--- config.mk ---
export PLATFORM = asap7
export DESIGN_NAME = priority_encoder
export DESIGN_NICKNAME = d
export VERILOG_FILES = /design/src/rtl/priority_encoder.sv
export SDC_FILE = /design/constraint.sdc
export NUM_CORES = 1
export LEC_CHECK = 0
export ABC_AREA = 1
export ABC_CLOCK_PERIOD_IN_PS = 360
export BUFFER_PORTS_ARGS = -buffer_cell BUFx2_ASAP7_75t_R
export CORE_MARGIN = 1.2
export CORE_UTILIZATION = 45
export CORNER = TC
export DETAILED_ROUTE_END_ITERATION = 8
export PLACE_DENSITY = 0.69
export SLEW_MARGIN = 10
export SYNTH_ARGS = -nofsm -noshare
export SYNTH_HDL_FRONTEND = slang
export SYNTH_SLANG_ARGS = --single-unit
export TNS_END_PERCENT = 1
--- constraint.sdc ---
# times in ps, capacitances in fF
create_clock -name clk -period 360 [get_ports clk]
set_clock_uncertainty 5 [all_clocks]
set_input_delay 0 -clock clk [delete_from_list [all_inputs] [get_ports clk]]
set_output_delay 0 -clock clk [all_outputs]
set_load 1 [all_outputs]
--- src/rtl/priority_encoder.sv ---
// priority_encoder: captures 8 request lines into a pending mask and presents one
// encoded index at a time over a valid/ready handshake.
//   RR_MODE    : 0 = fixed priority (index 7 highest), 1 = round-robin
//   clk, rst_n : clock, asynchronous active-low reset
//   enable     : active-low chip enable; gates capture and new loads
//   din        : request lines, one per source index
//   dout       : encoded index being presented
//   dout_valid : dout holds a valid index
//   dout_ready : consumer accepts dout this cycle
//   pending    : captured, not-yet-accepted requests
//   overflow   : sticky, a request hit an already-pending bit
module priority_encoder #(
    parameter int unsigned RR_MODE = 0
) (
    input  logic       clk,
    input  logic       rst_n,
    input  logic       enable,
    input  logic [7:0] din,
    output logic [2:0] dout,
    output logic       dout_valid,
    input  logic       dout_ready,
    output logic [7:0] pending,
    output logic       overflow
);

    localparam int unsigned W  = 8;
    localparam int unsigned IW = 3;

    typedef enum logic {
        IDLE    = 1'b0,
        PRESENT = 1'b1
    } state_t;

    state_t         state, state_nx;
    logic [IW-1:0]  dout_nx;
    logic           dout_valid_nx;
    logic [W-1:0]   pending_nx;
    logic           overflow_nx;
    logic [IW-1:0]  last, last_nx;

    logic           xfer_c;
    logic [W-1:0]   clr_c;
    logic [W-1:0]   set_c;
    logic [W-1:0]   cand_c;
    logic [IW-1:0]  base_c;
    logic [IW-1:0]  probe_c;
    logic [IW-1:0]  sel_idx_c;
    logic           sel_any_c;

    // Handshake and per-cycle set/clear masks; the search excludes the bit leaving now
    always_comb begin : masks_p
        xfer_c = dout_valid & dout_ready;
        clr_c  = xfer_c ? (W'(1) << dout) : '0;
        set_c  = enable ? '0 : din;
        cand_c = pending & ~clr_c;
        base_c = xfer_c ? dout : last;
    end

    // Index selection over cand_c; later loop iterations override earlier ones
    always_comb begin : select_p
        sel_any_c = 1'b0;
        sel_idx_c = '0;
        probe_c   = '0;
        if (RR_MODE == 0) begin
            for (int i = 0; i < int'(W); i++) begin
                if (cand_c[i]) begin
                    sel_any_c = 1'b1;
                    sel_idx_c = IW'(i);
                end
            end
        end else begin
            // k = 8 truncates to base itself, so the base index is searched last
            for (int k = int'(W); k >= 1; k--) begin
                probe_c = base_c + IW'(k);
                if (cand_c[probe_c]) begin
                    sel_any_c = 1'b1;
                    sel_idx_c = probe_c;
                end
            end
        end
    end

    // Next-state and next-output logic
    always_comb begin : next_p
        state_nx      = state;
        dout_nx       = dout;
        dout_valid_nx = dout_valid;
        last_nx       = last;
        // set wins over clear on a collision, and a colliding set is not an overflow
        pending_nx    = (pending & ~clr_c) | set_c;
        overflow_nx   = overflow | (|(set_c & pending & ~clr_c));
        case (state)
            IDLE: begin
                if (!enable && sel_any_c) begin
                    state_nx      = PRESENT;
                    dout_nx       = sel_idx_c;
                    dout_valid_nx = 1'b1;
                end
            end
            PRESENT: begin
                if (xfer_c) begin
                    last_nx = dout;
                    if (!enable && sel_any_c) begin
                        dout_nx = sel_idx_c;
                    end else begin
                        state_nx      = IDLE;
                        dout_valid_nx = 1'b0;
                    end
                end
            end
            default: begin
                state_nx      = IDLE;
                dout_valid_nx = 1'b0;
            end
        endcase
    end

    // State and output registers
    always_ff @(posedge clk or negedge rst_n) begin : regs_p
        if (!rst_n) begin
            state      <= IDLE;
            dout       <= '0;
            dout_valid <= 1'b0;
            pending    <= '0;
            overflow   <= 1'b0;
            last       <= IW'(7);
        end else begin
            state      <= state_nx;
            dout       <= dout_nx;
            dout_valid <= dout_valid_nx;
            pending    <= pending_nx;
            overflow   <= overflow_nx;
            last       <= last_nx;
        end
    end

endmodule

==> results of run 1 <==
-- cell families (layout without fill, tap and decap cells) --
logic type,Yosys count,in the layout,synth area share [%]
AND/OR/NAND/NOR,33,33,26.77
buffers and inverters,24,71,8.923
flip-flops,14,14,37.33
AO/OA/AOI/OAI,34,34,26.67
other,1,14,0.3077
-- cells in the mapped netlist, drive strengths merged --
| master | instances | share of area [%] |
|---|---|---|
| AND3 | 8 | 4.9 |
| OAI21 | 14 | 11 |
| AO21 | 8 | 4.9 |
| DFFASRHQN | 14 | 37 |
| NAND3 | 1 | 1.1 |
| AOI21 | 11 | 9.0 |
| AOI211 | 1 | 1.2 |
| NOR2 | 10 | 7.8 |
| NAND2 | 8 | 5.7 |
| NOR3 | 5 | 6.6 |
| AND2 | 1 | 0.62 |
| TIEHI | 1 | 0.31 |
| INV | 23 | 8.4 |
| BUF | 1 | 0.51 |
-- final cells by class --
class | instances | area share (%)
clock buffer | 3 | 1.129
inverter | 23 | 6.170
multi-input combinational | 67 | 39.20
sequential | 14 | 27.39
tap | 40 | 6.020
tie | 14 | 3.160
timing repair buffer | 45 | 16.93
-- critical path: cells and delay by family, from the launching register on --
kind,cells,cell delay (ps)
AO/OA/AOI/OAI,3,81
buffers and inverters,1,10
flip-flops,1,91
AND/OR/NAND/NOR,4,96
-- cells in the final DEF, fill, tap and decap left out --
cell type	synthesis	routed
BUFx2	1	48
INVx1	18	18
OAI21x1	14	14
DFFASRHQNx1	14	14
TIEHIx1	1	14
AOI21x1	11	11
AO21x1	8	8
AND3x1	8	8
NOR2x1	6	6
NAND2x1	6	6
NOR2x2	4	4
NOR3x1	4	4
INVx5	2	2
INVx3	2	2
NAND2x2	2	2
INVx2	1	1
NOR3x2	1	1
AND2x2	1	1
NAND3x1	1	1
AOI211x1	1	1
-- routing by layer --
metal / global-route usage (%) / part of all wire, % / vias up / wire, um
M5: 2.476 / 4.9 / 0 / 14
M2: 11.71 / 36 / 566 / 103
M6: 0 / 0 / 0 / 0
M3: 12.00 / 49 / 61 / 141
M7: 0 / 0 / - / 0
M4: 2.418 / 9.4 / 17 / 27
M1: - / - / 447 / -
-- registers in the layout, summed over array words and instances (netlist names) --
| name | cells |
|---|---|
| dout | 3 |
| dout_valid | 1 |
| overflow | 1 |
| pending | 8 |
| state | 1 |
-- power breakdown --
part	internal (mW)	total (mW)	switching, mW
clock network	0.00865	0.0225	0.0139
registers	0.0687	0.0924	0.0237
logic	0.0520	0.138	0.0862
-- path summary, 6_finish.rpt --
check | start | endpoint | slack (ps) | cells past startpoint
hold / removal | enable | dout_valid$_DFFE_PN0P_ | 4 | 5
setup reg to reg | dout[1]$_DFFE_PN0P_ | dout[0]$_DFFE_PN0P_ | 59 | 8
hold reg to reg | state$_DFF_PN0_ | dout_valid$_DFFE_PN0P_ | 64 | 2
max in group asynchronous | rst_n | pending[2]$_DFF_PN0_ | 313 | 5
min in group asynchronous | rst_n | dout[1]$_DFFE_PN0P_ | 17 | 5
setup / recovery | dout[1]$_DFFE_PN0P_ | dout[0]$_DFFE_PN0P_ | 59 | 8
-- stage by stage --
step                util (%)  power, mW  hold slack (ps)  cells
CTS                    64.51     0.2549            3.109    206
detailed placement     58.69     0.2294            3.412    182
global route           64.51     0.2655            3.575    206
global placement       58.69     0.2285            3.518    182
finish                 64.51     0.2531            4.083    206
floorplan                  -     0.1977           -26.16    119
==> impl_metrics.yaml, run 1 <==
status:
  status: "completed"
synth:
  yosys_warnings: 1
  synth_cell_types: 20
  postSynthAreaPerCell_um2: 0.1341
  syn-instance-count: 106
  ys_ff_latch: 14
  syn_area_um2: 14.22
  seq_area_frac_synth_pct: 37.33
route:
  ant_nets: 0
  num_vias: 1091
  drt_iter0_drc: 1
  drtPass1Iterations: 2
  routed_wl_um: 287
  drc_errors: 0
  routedWlPerCell_um: 1.393
  viasPerCell: 5.296
clock_tree:
  clock_latency_ps: 41
  cts_setup_buffers: 0
  clock-sinks: 14
  cts_tree: "built"
  ctsHoldBuffers: 21
  cts_buffers: 3
  clock-root-buffer: "BUFx2"
  path_clk_slew_ps: 24
  clockBufferDepth: 2
  cts_resized: 0
  htreeDepth: 1
die:
  die_y_um: 8.020
  top_level_ports: 25
  floorplan.die.width_um: 8.020
  start_util_pct: 47.33
  row_count: 20
  core_um2: 30.03
  design.die.area_um2: 64.32
placed_design:
  dp.final_hpwl_um: 225.4
  port_buffers: 24
  pre_cts_slack_ps: 55.02
  dpl_cell_area_um2: 17.63
  gp_congestion: 0.4595
flow_run:
  cap_viol_max_count: 0
setup_path:
  cp_max_fo: 5
  critPathRequiredTime_ps: 381
  arrival_ps: 322
  endpoint_kind: "register"
  critPathSlowestCell: "DFFASRHQNx1"
  crit_chain: "NOR2x1 -> AOI21x1 -> NOR2x2 -> NAND2x2 -> INVx3 -> AOI21x1 -> NAND2x2 -> OAI21x1"
  crit_type: "reg2reg"
  cpPeakStageDelay_ps: 91
  cp-start-kind: "register"
sta:
  finalCritPeriodShare_pct: 83.49
  maxSlewHeadroom_pct: 63.68
  min_period_ps: 300.6
  finalHoldViolCount: 0
  worst_pin_slew_ps: 116.2
  setup_slack_ps: 59.44
  tns_ps: 0
  max_freq_mhz: 3327
  setup_viol: 0
  rsz0062_at_grt: "false"
  drv_slew: 0
grt:
  grt_max_degree: 18
  grt_use_total_pct: 5.868
  grt_pass1_wl_um: 501
  first_global_vias: 1102
  grt_overflow: 0
min_path:
  hold_path.class: "in2reg"
layout:
  drive_above_1_share_pct: 36.75
  num-fill-cells: 178
  nets: 180
  area_growth_pct: 36.30
  design_area_um2: 19.38
  seqCellArea_um2: 5.307
  antenna_cells: 0
  multi_input_area_um2: 7.596
power:
  leakagePower_nw: 13.28
  peakVddDrop_mv: 7.543
  powerDensity_mw_per_mm2: 13060
Note: power is estimated with default switching activity, not from simulation.
==> run 2, diff against run 1 <==
Settings changed: ABC_AREA 1 to 0, ABC_CLOCK_PERIOD_IN_PS 360 to 250, PLACE_DENSITY 0.69 to 0.73.
Clock period 360 ps to 250 ps, I/O delays scaled along.
==> impl_metrics.yaml, run 2 <==
placed_design:
  dpl_cell_area_um2: 17.63
  port_buffers: 24
  pre_cts_slack_ps: -68.06
  dp.final_hpwl_um: 234.9
  gp_congestion: 0.4872
clock_tree:
  clock_latency_ps: 44
  htreeDepth: 1
  clockBufferDepth: 2
  cts_tree: "built"
  clock-sinks: 14
  path_clk_slew_ps: 28
  clock-root-buffer: "BUFx2"
  cts_resized: 0
  cts_buffers: 3
sta:
  rsz0062_at_grt: "true"
  setup_slack_ps: -66.56
  setup_viol: 6
  drv_slew: 0
  finalCritPeriodShare_pct: 126.6
  maxSlewHeadroom_pct: 75.58
  tns_ps: -297.8
  worst_pin_slew_ps: 78.16
  min_period_ps: 316.6
  finalHoldViolCount: 0
  max_freq_mhz: 3159
setup_path:
  cp_max_fo: 6
  arrival_ps: 356
  worstRegToRegCells: 6
  critPathRequiredTime_ps: 289
  crit_type: "reg2reg"
  endpoint_kind: "register"
  r2r-start: "dout[1]$_DFFE_PN0P_"
  cp-start-kind: "register"
  cp-startpoint: "dout[1]$_DFFE_PN0P_"
layout:
  nets: 186
  num-fill-cells: 144
  final_cell_mix: "BUFx2, BUFx3, INVx1, DFFASRHQNx1, TIEHIx1"
  drive_above_1_share_pct: 50.87
  largest_reg_flops: 8
  reg.largest.list: "pending x8, dout x3"
  design_area_um2: 19.80
  final_common_cell: "BUFx2"
  top_register: "pending"
  antenna_cells: 0
  postLayoutCoreUtil_pct: 72.93
  area_growth_pct: 52.25
synth:
  async_reset_ff_share_pct: 100.0
  synth_cell_types: 32
  synth-xor-area-share_pct: 0
  yosys.area_share.simple_pct: 20.74
  ys_ff_latch: 14
  seq_area_frac_synth_pct: 40.81
  postSynthAreaPerCell_um2: 0.1384
  syn-instance-count: 94
  synthTopCellsByCount: "DFFASRHQNx1, INVx1, AO21x1"
  syn_area_um2: 13.01
  synth-compound-area-share_pct: 26.23
  synth_comb_area_leader: "compound AO/OA/AOI/OAI gates"
  synth.top_cell.area_share_pct: 40.81
  yosysTopAreaCell: "DFFASRHQNx1"
  yosys-top-cells-area: "DFFASRHQNx1, AO21x1, INVx1"
  synth_fa_ha_area_share_pct: 0
  synth_top_flop_cell: "DFFASRHQNx1"
  yosys_warnings: 1
die:
  start_util_pct: 47.90
  design.die.area_um2: 60.45
  core_um2: 27.15
  top_level_ports: 25
  floorplan.die.width_um: 7.775
  die_y_um: 7.775
  row_count: 19
power:
  leakagePower_nw: 20.18
  powerDensity_mw_per_mm2: 5944
  peakVddDrop_mv: 3.457
min_path:
  hold_path.class: "in2reg"
  min_from: "din[1]"
  hold_depth: 4
route:
  dr_wl_m3_um: 165
  drtPass1Iterations: 3
  routedWlPerCell_um: 1.526
  wl_m4_um: 38
  viasPerCell: 5.810
  ant_nets: 0
  routed_wl_um: 322
  drt_iter0_drc: 33
  wl_m2_um: 106
  drc_errors: 0
  num_vias: 1226
status:
  status: "finished with violations"
  violations: "setup timing"
grt:
  grt_max_degree: 15
  grt_pass1_wl_um: 526
  grt_use_total_pct: 6.984
  first_global_vias: 1211
  grt_overflow: 0
flow_run:
  cap_viol_max_count: 0
## run 2: cell count changes in the layout (fill, tap and decap cells not counted), moves of 4 or more
| cell | before | now |
|---|---|---|
| AO21x1 | 8 | 12 |
| OAI21x1 | 14 | 2 |
| BUFx3 | 0 | 20 |
| AND3x1 | 8 | 2 |
| INVx1 | 18 | 14 |
| AOI21x1 | 11 | 2 |
| NOR2x2 | 4 | 0 |
| OA21x2 | 0 | 4 |
## run 2: logic make-up (layout without fill, tap and decap cells)
group,count (synthesis),in the layout
DFF,14,14
and+or+nand+nor,27,27
buffers and inverters,22,88
AOI/OAI and AO/OA,30,30
other,1,14
## run 2: per-stage QoR
step	cells	hold WS (ps)	power [mW]
finish	211	1.247	0.1177
global route	211	0.9835	0.1207
CTS	210	1.107	0.1172
detailed placement	184	3.838	0.06516
global placement	184	3.710	0.06507
floorplan	107	-26.16	0.05997
## run 2: path summary, 6_finish.rpt
| path | end | slack (ps) |
|---|---|---|
| min | pending[1]$_DFF_PN0_ | 1 |
| min reg2reg | overflow$_DFF_PN0_ | 63 |
| max | dout_valid$_DFFE_PN0P_ | -67 |
| max in group asynchronous | pending[4]$_DFF_PN0_ | 206 |
| max reg2reg | dout_valid$_DFFE_PN0P_ | -67 |
| min in group asynchronous | dout_valid$_DFFE_PN0P_ | 12 |
## run 2: critical path, stage by stage, from the launching register on
cell and delay (ps):
DFFASRHQNx1 81, INVx4 13, OR5x1 50, AO22x2 30, OR5x1 63, OA211x2 47
OR2x6 26
## run 2: timing repair
| item | in CTS | in global routing |
|---|---|---|
| setup endpoints to repair | 6 | 6 |
| pin swaps | 3 | 0 |
| setup buffers | 2 | 1 |
| hold endpoints to repair | 22 | 0 |
| hold buffers | 20 | 0 |
## run 2: final cells by class
class | instances | area (um2) | area share [%]
repair buffers | 67 | 5.395 | 27.25
clock buffers | 4 | 0.3937 | 1.988
inverters | 17 | 0.8748 | 4.418
well taps | 38 | 1.108 | 5.596
flip-flops and latches | 14 | 5.307 | 26.80
tie cells | 14 | 0.6124 | 3.093
multi-input cells | 57 | 6.109 | 30.85
## run 2: where the power goes
group | total (mW) | switching [mW] | internal, mW
clock network | 0.0489 | 0.0232 | 0.0257
logic | 0.0156 | 0.00782 | 0.00777
registers | 0.0532 | 0.0000000223 | 0.0532
## run 2: per-layer routing
layer,share of wire (%),up-vias,global-route usage [%]
M3,51,96,15.23
M2,33,642,13.33
M6,0,0,0
M4,12,18,3.056
M5,3.4,0,2.208
M7,0,-,0
M1,-,470,-
==> run 3, diff against run 2 <==
Settings changed: CTS_BUF_LIST from default to BUFx2_ASAP7_75t_R.
==> impl_metrics.yaml, run 3 (synthesis results as in run 2) <==
status:
  status: "finished with violations"
  violations: "setup timing"
placed_design:
  dp.cells: 184
  port_buffers: 24
  dp.final_hpwl_um: 234.9
  dpl_cell_area_um2: 17.63
  gp_congestion: 0.4872
setup_path:
  cpMostUsedCell: "OR5x1"
  r2r-start: "dout[0]$_DFFE_PN0P_"
  crit_family: "simple AND/OR/NAND/NOR gates"
  critPathSlowestCell: "DFFASRHQNx1"
  critPathRequiredTime_ps: 289
  cpPeakStageDelay_ps: 64
  endpoint_kind: "register"
  cp-start-kind: "register"
  cp_max_fo: 6
  crit_type: "reg2reg"
  crit_chain: "BUFx6f -> INVx6 -> OR5x1 -> AO22x2 -> OR5x1 -> OA211x2 -> OR2x6"
  cp-startpoint: "dout[0]$_DFFE_PN0P_"
  crit_buf_inv: 2
  arrival_ps: 356
clock_tree:
  clock-sinks: 14
  clockBufferDepth: 2
  path_clk_slew_ps: 28
  cts_tree: "built"
  cts_buffers: 3
  htreeDepth: 1
  cts_resized: 0
  clock_latency_ps: 44
  clock-root-buffer: "BUFx2"
die:
  die_y_um: 7.775
  design.die.area_um2: 60.45
  floorplan.die.width_um: 7.775
  top_level_ports: 25
  row_count: 19
  core_um2: 27.15
  start_util_pct: 47.90
layout:
  largest_reg_flops: 8
  top_register: "pending"
  final_cell_mix: "BUFx2, BUFx3, INVx1, DFFASRHQNx1, TIEHIx1"
  nets: 187
  design_area_um2: 19.70
  antenna_cells: 0
  reg.largest.list: "pending x8, dout x3"
  fin_cells: 212
  final_common_cell: "BUFx2"
  area_growth_pct: 51.46
  drive_above_1_share_pct: 51.15
grt:
  grt_util_m4_pct: 3.125
  grt_pass1_wl_um: 523
  grt_use_total_pct: 6.912
  first_global_vias: 1203
  grt_overflow: 0
  grt_busiest_layer: "M3"
  m2_usage_pct: 13.27
  grt_max_degree: 15
  m3_usage_pct: 14.76
route:
  drtPass1Iterations: 2
  routedWlPerCell_um: 1.467
  ant_nets: 0
  num_vias: 1217
  routed_wl_um: 311
  drc_errors: 0
  viasPerCell: 5.741
  drt_iter0_drc: 31
power:
  leakagePower_nw: 19.85
  intPower_uw: 74.57
  switchingPower_uw: 31.16
  clkPwrFrac_pct: 34.8
  powerDensity_mw_per_mm2: 5369
  power_frac_seq_pct: 50.3
  peakVddDrop_mv: 2.398
  p_comb_share_pct: 14.9
  p_sw_share_pct: 29.46
sta:
  min_period_ps: 316.7
  rsz0062_at_grt: "true"
  finalHoldViolCount: 0
  drv_slew: 0
  setup_slack_ps: -66.69
  finalCritPeriodShare_pct: 126.7
  whs_ps: 1.115
  maxSlewHeadroom_pct: 76.74
  max_freq_mhz: 3158
  worst_pin_slew_ps: 74.43
  tns_ps: -299.6
  setup_viol: 6
min_path:
  min_from: "enable"
  hold_path.class: "in2reg"
flow_run:
  cap_viol_max_count: 0
run 3: routing by layer:
metal  wire length (um)  vias to the layer above
M3                  153                       87
M2                  104                      638
M4                   35                       20
M5                   17                        0
M7                    0                        -
M6                    0                        0
M1                    -                      472
run 3: worst paths after layout:
kind | depth (start not counted) | end | slack [ps]
min in group asynchronous | 5 | dout_valid$_DFFE_PN0P_ | 12
max in group asynchronous | 5 | pending[4]$_DFF_PN0_ | 205
hold reg to reg | 2 | overflow$_DFF_PN0_ | 63
setup / recovery | 7 | dout_valid$_DFFE_PN0P_ | -67
setup reg to reg | 7 | dout_valid$_DFFE_PN0P_ | -67
hold / removal | 4 | dout[2]$_DFFE_PN0P_ | 1
run 3: worst min-delay path: stages:
cell	delay [ps]
BUFx2	15
NOR2x1	15
AO21x1	22
OA21x2	16
run 3: layout make-up:
type | count | area (um2)
Tie cell | 14 | 0.6124
Multi-Input combinational cell | 57 | 6.109
Sequential cell | 14 | 5.307
Timing Repair Buffer | 68 | 5.409
Fill cell | 146 | 7.450
Inverter | 17 | 0.8748
Tap cell | 38 | 1.108
Clock inverter | 1 | 0.05832
Clock buffer | 3 | 0.2187
run 3: power groups by stage:
stage	logic, mW	clock network, mW	registers (mW)
5_1_grt	0.0167	0.0393	0.0532
6_report	0.0158	0.0368	0.0532
4_1_cts	0.0153	0.0370	0.0532
2_1_floorplan	0.00492	0	0.0551
3_5_place_dp	0.0101	0	0.0550
3_3_place_gp	0.0100	0	0.0550
run 3: per-stage QoR:
step	setup slack, ps	total power [mW]	utilization (%)
6_report	-66.69	0.1058	72.56
5_1_grt	-72.91	0.1091	72.56
4_1_cts	-63.77	0.1055	71.97
3_5_place_dp	-68.06	0.06516	64.93
3_3_place_gp	-63.71	0.06507	64.93
2_1_floorplan	-61.18	0.05997	-
run 3: repair_timing:
action	CTS	global route
hold buffers	20	1
pin swaps	3	0
endpoints found under the setup margin	6	6
endpoints found under the hold margin	22	1
setup buffers	2	1
